$ cat config.mk
export PLATFORM = ihp-sg13g2
export DESIGN_NAME = vedic_mul_pipe
export DESIGN_NICKNAME = d
export VERILOG_FILES = /design/src/rtl/vedic_mul_pipe.sv
export SDC_FILE = /design/constraint.sdc
export NUM_CORES = 2
export LEC_CHECK = 0
export BUFFER_PORTS_ARGS = -buffer_cell sg13g2_buf_4
export CORE_UTILIZATION = 55
export DETAILED_ROUTE_END_ITERATION = 10
export HOLD_SLACK_MARGIN = 0.02
export PLACE_DENSITY = 0.74
export SLEW_MARGIN = 10
export SYNTH_ARGS = -nofsm -noshare
export SYNTH_HDL_FRONTEND = slang
export SYNTH_SLANG_ARGS = --single-unit
$ cat constraint.sdc
create_clock -name clk -period 4.1 [get_ports clk]
set_input_delay 0.205 -clock clk [delete_from_list [all_inputs] [get_ports clk]]
set_output_delay 0.205 -clock clk [all_outputs]
set_load 0.01 [all_outputs]
$ cat src/rtl/vedic_mul_pipe.sv
// -----------------------------------------------------------------------------
// vedic_mul_pipe: 3-stage pipelined WIDTH x WIDTH multiplier with UU/SS/SU
// modes, built around a recursive unsigned vedic (urdhva) core.
//   S1: operand magnitudes + result sign
//   S2: four WIDTH/2 x WIDTH/2 partial products
//   S3: recombined, sign-corrected 2*WIDTH product
// Ports:
//   clk, rst_n        clock, async active-low reset
//   flush             synchronous kill of every in-flight beat
//   in_valid/in_ready operand handshake (in_ready is combinational)
//   A, B, mode        operands; mode 00 UU, 01 SS, 10 SU, 11 UU
//   in_tag            sideband carried alongside the beat
//   out_valid/out_ready result handshake
//   Z, out_tag        full product and its tag
//   busy              any stage holds a valid beat
// -----------------------------------------------------------------------------

// Recursive unsigned vedic multiplier; splits in half until W <= 2**MIN_LVL.
module vedic_umul #(
    parameter int unsigned W       = 8,
    parameter int unsigned MIN_LVL = 2
) (
    input  logic [W-1:0]   i_a,
    input  logic [W-1:0]   i_b,
    output logic [2*W-1:0] o_z_c
);
    localparam int unsigned LEAF_W = 32'd1 << MIN_LVL;

    if (W <= LEAF_W || W < 2) begin : g_leaf
        assign o_z_c = (2*W)'(i_a) * (2*W)'(i_b);
    end else begin : g_split
        localparam int unsigned H = W / 2;

        logic [W-1:0] w_ll;
        logic [W-1:0] w_lh;
        logic [W-1:0] w_hl;
        logic [W-1:0] w_hh;
        logic [W:0]   w_mid;

        vedic_umul #(.W(H), .MIN_LVL(MIN_LVL)) u_ll (
            .i_a(i_a[H-1:0]), .i_b(i_b[H-1:0]), .o_z_c(w_ll));
        vedic_umul #(.W(H), .MIN_LVL(MIN_LVL)) u_lh (
            .i_a(i_a[H-1:0]), .i_b(i_b[W-1:H]), .o_z_c(w_lh));
        vedic_umul #(.W(H), .MIN_LVL(MIN_LVL)) u_hl (
            .i_a(i_a[W-1:H]), .i_b(i_b[H-1:0]), .o_z_c(w_hl));
        vedic_umul #(.W(H), .MIN_LVL(MIN_LVL)) u_hh (
            .i_a(i_a[W-1:H]), .i_b(i_b[W-1:H]), .o_z_c(w_hh));

        // Cross terms keep their carry; ll and hh never overlap so they concatenate.
        assign w_mid = (W+1)'(w_lh) + (W+1)'(w_hl);
        assign o_z_c = {w_hh, w_ll} + ((2*W)'(w_mid) << H);
    end
endmodule

module vedic_mul_pipe #(
    parameter int unsigned WIDTH         = 32,
    parameter int unsigned MIN_MUL_LEVEL = 4,
    parameter int unsigned TAG_WIDTH     = 4
) (
    input  logic                   clk,
    input  logic                   rst_n,
    input  logic                   flush,
    input  logic                   in_valid,
    output logic                   in_ready,
    input  logic [WIDTH-1:0]       A,
    input  logic [WIDTH-1:0]       B,
    input  logic [1:0]             mode,
    input  logic [TAG_WIDTH-1:0]   in_tag,
    output logic                   out_valid,
    input  logic                   out_ready,
    output logic [2*WIDTH-1:0]     Z,
    output logic [TAG_WIDTH-1:0]   out_tag,
    output logic                   busy
);
    localparam int unsigned HALF = WIDTH / 2;
    localparam logic [1:0]  MODE_SS = 2'b01;
    localparam logic [1:0]  MODE_SU = 2'b10;

    if (WIDTH < 4 || (WIDTH & (WIDTH - 1)) != 0) begin : g_bad_width
        $fatal(1, "vedic_mul_pipe: WIDTH must be a power of 2 and >= 4");
    end

    // Stage registers
    logic                   r_s1_valid;
    logic [WIDTH-1:0]       r_s1_mag_a;
    logic [WIDTH-1:0]       r_s1_mag_b;
    logic                   r_s1_neg;
    logic [TAG_WIDTH-1:0]   r_s1_tag;

    logic                   r_s2_valid;
    logic [WIDTH-1:0]       r_pp_ll;
    logic [WIDTH-1:0]       r_pp_lh;
    logic [WIDTH-1:0]       r_pp_hl;
    logic [WIDTH-1:0]       r_pp_hh;
    logic                   r_s2_neg;
    logic [TAG_WIDTH-1:0]   r_s2_tag;

    logic                   r_s3_valid;
    logic [2*WIDTH-1:0]     r_z;
    logic [TAG_WIDTH-1:0]   r_s3_tag;

    // Combinational nets
    logic                   w_s1_en;
    logic                   w_s2_en;
    logic                   w_s3_en;
    logic                   w_accept;
    logic                   w_a_neg;
    logic                   w_b_neg;
    logic [WIDTH-1:0]       w_mag_a;
    logic [WIDTH-1:0]       w_mag_b;
    logic [WIDTH-1:0]       w_pp_ll;
    logic [WIDTH-1:0]       w_pp_lh;
    logic [WIDTH-1:0]       w_pp_hl;
    logic [WIDTH-1:0]       w_pp_hh;
    logic [WIDTH:0]         w_mid;
    logic [2*WIDTH-1:0]     w_mag_prod;
    logic [2*WIDTH-1:0]     w_prod;

    // Stage enables: a stage loads when empty or when its successor loads.
    assign w_s3_en  = !r_s3_valid | out_ready;
    assign w_s2_en  = !r_s2_valid | w_s3_en;
    assign w_s1_en  = !r_s1_valid | w_s2_en;
    assign in_ready = rst_n & w_s1_en & !flush;
    assign w_accept = in_valid & in_ready;

    // Operand magnitudes; negating the most negative value wraps to 2^(WIDTH-1),
    // which is exactly the correct unsigned magnitude.
    assign w_a_neg = ((mode == MODE_SS) || (mode == MODE_SU)) & A[WIDTH-1];
    assign w_b_neg = (mode == MODE_SS) & B[WIDTH-1];
    assign w_mag_a = w_a_neg ? -A : A;
    assign w_mag_b = w_b_neg ? -B : B;

    // Partial products of the S1 magnitudes
    vedic_umul #(.W(HALF), .MIN_LVL(MIN_MUL_LEVEL)) u_pp_ll (
        .i_a(r_s1_mag_a[HALF-1:0]),     .i_b(r_s1_mag_b[HALF-1:0]),     .o_z_c(w_pp_ll));
    vedic_umul #(.W(HALF), .MIN_LVL(MIN_MUL_LEVEL)) u_pp_lh (
        .i_a(r_s1_mag_a[HALF-1:0]),     .i_b(r_s1_mag_b[WIDTH-1:HALF]), .o_z_c(w_pp_lh));
    vedic_umul #(.W(HALF), .MIN_LVL(MIN_MUL_LEVEL)) u_pp_hl (
        .i_a(r_s1_mag_a[WIDTH-1:HALF]), .i_b(r_s1_mag_b[HALF-1:0]),     .o_z_c(w_pp_hl));
    vedic_umul #(.W(HALF), .MIN_LVL(MIN_MUL_LEVEL)) u_pp_hh (
        .i_a(r_s1_mag_a[WIDTH-1:HALF]), .i_b(r_s1_mag_b[WIDTH-1:HALF]), .o_z_c(w_pp_hh));

    // Recombination with retained mid-sum carry, then sign correction
    assign w_mid      = (WIDTH+1)'(r_pp_lh) + (WIDTH+1)'(r_pp_hl);
    assign w_mag_prod = {r_pp_hh, r_pp_ll} + ((2*WIDTH)'(w_mid) << HALF);
    assign w_prod     = r_s2_neg ? -w_mag_prod : w_mag_prod;

    // Valid bits; flush wins over every handshake
    always_ff @(posedge clk or negedge rst_n) begin
        if (!rst_n) begin
            r_s1_valid <= 1'b0;
            r_s2_valid <= 1'b0;
            r_s3_valid <= 1'b0;
        end else if (flush) begin
            r_s1_valid <= 1'b0;
            r_s2_valid <= 1'b0;
            r_s3_valid <= 1'b0;
        end else begin
            if (w_s1_en) r_s1_valid <= w_accept;
            if (w_s2_en) r_s2_valid <= r_s1_valid;
            if (w_s3_en) r_s3_valid <= r_s2_valid;
        end
    end

    // Datapath registers load only when a real beat moves in
    always_ff @(posedge clk or negedge rst_n) begin
        if (!rst_n) begin
            r_s1_mag_a <= '0;
            r_s1_mag_b <= '0;
            r_s1_neg   <= 1'b0;
            r_s1_tag   <= '0;
            r_pp_ll    <= '0;
            r_pp_lh    <= '0;
            r_pp_hl    <= '0;
            r_pp_hh    <= '0;
            r_s2_neg   <= 1'b0;
            r_s2_tag   <= '0;
            r_z        <= '0;
            r_s3_tag   <= '0;
        end else begin
            if (w_accept) begin
                r_s1_mag_a <= w_mag_a;
                r_s1_mag_b <= w_mag_b;
                r_s1_neg   <= w_a_neg ^ w_b_neg;
                r_s1_tag   <= in_tag;
            end
            if (w_s2_en && r_s1_valid) begin
                r_pp_ll  <= w_pp_ll;
                r_pp_lh  <= w_pp_lh;
                r_pp_hl  <= w_pp_hl;
                r_pp_hh  <= w_pp_hh;
                r_s2_neg <= r_s1_neg;
                r_s2_tag <= r_s1_tag;
            end
            if (w_s3_en && r_s2_valid) begin
                r_z      <= w_prod;
                r_s3_tag <= r_s2_tag;
            end
        end
    end

    assign out_valid = r_s3_valid;
    assign Z         = r_z;
    assign out_tag   = r_s3_tag;
    assign busy      = r_s1_valid | r_s2_valid | r_s3_valid;
endmodule

==> metrics <==
fin worst setup slack=-0.888 ns; setup slack, reg-to-reg=-0.89 ns; Clock transition at path regs=0.03 ns; Metal4 wire length=30,300 um; number of global-route vias before repair=69.5k; Metal2 WL=140,000 um; failing checks=negative setup slack; syn_nets=10.4k; min Tclk post-route=4.99 ns; Yosys reg bits=273; clock net sink count=273; Skew-Pair Late Insertion Delay=0.30 ns; drt wl/cell=23.7 um; Commonest cells post-synth=nand2_1 (1,790), xnor2_1 (1,407), o21ai_1 (1,145); r2r worst-path depth=43; final wirelength=302,000 um; Max Root-Sink Buffers=3; worst r2r src=r_s1_mag_b[6]$_DFFE_PN0P_; # diodes=0; post-synthesis simple-gate area fraction=31.6%; post-synthesis instance area=113,000 sq um; Die Y=488 um; Core Box Area=204,000 sq um; Worst Hold Class=in -> reg; max-fanout violation count=0; synth warn=1; # Taps=0; mux cell area share after synthesis=1.14%; CP required=4.27 ns; root buffer cell=buf_16; maximum clock rate=0.200 GHz; DRC=0; DRT antenna net count=0; cell row count=119; nets=12.8k; top_reg_cell synth=dfrbpq_1; starting density of the core=55.4%; post-synth top area cell=xnor2_1; Max FO, Critical Path=7; final hold violations=0; max cap viols=0; top cell type's share of synthesized area=18.1%; Total Routing Usage GR=15.5%; most frequent CP cell=buf_1; main area contributors after synthesis=xnor2_1 (18%), dfrbpq_1 (12%), nand2_1 (12%); largest net degree at the start of global routing=9; Slew Limit Headroom=57.0%; status=finished, violations left; xor and xnor area share after synthesis=25.2%; vias=77.1k; CTS tree=built; # port buffers=145; Worst Setup EP=r_pp_ll[26]$_DFFE_PN0P_; Avg Cell Area, Syn=10.9 sq um; area grow syn2layout=21.1%; io pins=146; DPL Wire Length=246,000 um; initial antenna violation count=2; Max Slew Vio Count=0; total gr overflow=0; unrepaired setup endpoints after global routing=true; Worst EP arrival=5.16 ns; fraction of layout cells with a size suffix above 1=8.26%; Slowest cell on crit path=or4_1; Die ar.=238,000 sq um; worst r2r dst=r_pp_ll[26]$_DFFE_PN0P_; htree depth=3; top-count cell post-synth=nand2_1; sequential area share after synthesis=11.8%; Compound-Gate Fraction of Synth Area=19.2%; final setup fails=59; global-route wire length before repair=455,000 um; Vias/cell=6.05; worst hold slack=0.115 ns; clock skew=0.0180 ns; CP startpoint=r_s1_mag_b[6]$_DFFE_PN0P_; CP endpoint kind=flip-flop; largest family of logic cells by synthesized area=simple AND/OR/NAND/NOR gates; gpl congestion=0.535; critical path class=reg -> reg; Max Used Layer=Metal5; Pre-antenna DRT Iters=6; Largest stage delay, worst path=0.22 ns; synthesized instance count=10.3k; Die X=488 um; Metal3 routed WL=131,000 um; number of distinct library cells after synthesis=36; period utilization=122%; DP Worst Slack=-0.606 ns; Worst-Margin Slew=1.08 ns; TritonCTS Buffers=44; Starting DRT DRC Count=6,013; startpoint types=flip-flop
[worst max-delay path: cells and delay by family, from the launching register on]
family | cells | cell delay (ns)
buffers and inverters | 17 | 1.62
and+or+nand+nor | 11 | 1.24
AOI/OAI and AO/OA | 11 | 1.09
xor gates and xnor gates | 4 | 0.70
DFF | 1 | 0.20
[metrics by stage]
stage	util [%]	cells	setup TNS [ns]	cell area, sq um
6_report	67.2	12736	-21.58	137000
5_1_grt	67.2	12736	-40.68	137000
4_1_cts	65.8	12572	-6.43	134000
3_5_place_dp	62.8	12169	-16.29	128000
3_3_place_gp	62.8	12169	-8.53	128000
2_1_floorplan	-	10318	-0.259	113000
[area by class of cell]
type | count | area, sq um
multi-input cells | 8553 | 88100
fillers | 10677 | 66900
repair buffers | 3583 | 31400
flip-flops and latches | 273 | 13400
clock buffers | 51 | 2270
inverters | 275 | 1510
clock inverters | 1 | 5.44
[placed cells by master (no fill, tap or decap), types with 124 or more instances in the layout]
master,count
inv_1,270
and2_1,373
buf_8,162
nor2b_1,145
or2_1,343
a21o_1,184
buf_4,212
buf_2,326
xnor2_1,1407
xor2_1,551
buf_1,2867
a21oi_1,526
nand2b_1,218
nand3_1,217
nand2_1,1730
dfrbpq_1,242
nor2_1,679
a22oi_1,162
nor3_1,124
o21ai_1,1145
[worst min-delay path by stage]
stage | startpoint | to | cells past startpoint
finish | in_tag[1] | r_s1_tag[1]$_DFFE_PN0P_ | 2
CTS | in_tag[1] | r_s1_tag[1]$_DFFE_PN0P_ | 2
floorplan | r_s1_neg$_DFFE_PN0P_ | r_s2_neg$_DFFE_PN0P_ | 2
global placement | Z[35]$_DFFE_PN0P_ | Z[35]$_DFFE_PN0P_ | 2
global route | in_tag[1] | r_s1_tag[1]$_DFFE_PN0P_ | 2
detailed placement | Z[12]$_DFFE_PN0P_ | Z[12]$_DFFE_PN0P_ | 2
[what timing repair did]
action,4_1_cts,5_1_grt
setup buffers,367,260
hold buffers,2,0
gates resized for setup,238,321
endpoints found under the hold margin,4,0
pin swaps,302,442
setup endpoints to repair,57,84
[layer usage]
| layer | track usage, % | vias to the layer above |
|---|---|---|
| Metal1 | - | 38411 |
| Metal2 | 36.8 | 34312 |
| Metal3 | 25.0 | 4285 |
| Metal4 | 1.42 | 87 |
| Metal5 | 0.0272 | - |
[flip-flops by register name, indices dropped and copies added (netlist names)]
name	flops
Z	64
r_pp_hh	32
r_pp_hl	32
r_pp_lh	32
r_pp_ll	32
r_s1_mag_a	32
r_s1_mag_b	32
out_tag	4
r_s1_tag	4
r_s2_tag	4
out_valid	1
r_s1_neg	1
r_s1_valid	1
r_s2_neg	1
r_s2_valid	1
[cell families after synthesis]
group,after synthesis
AOI/OAI and AO/OA,2210
and+or+nand+nor,4314
buffers and inverters,1492
muxes,71
xor gates and xnor gates,1958
DFF,273
Power is not shown: default switching activity piles up to over one toggle a cycle in this logic, so the estimate is an artifact.
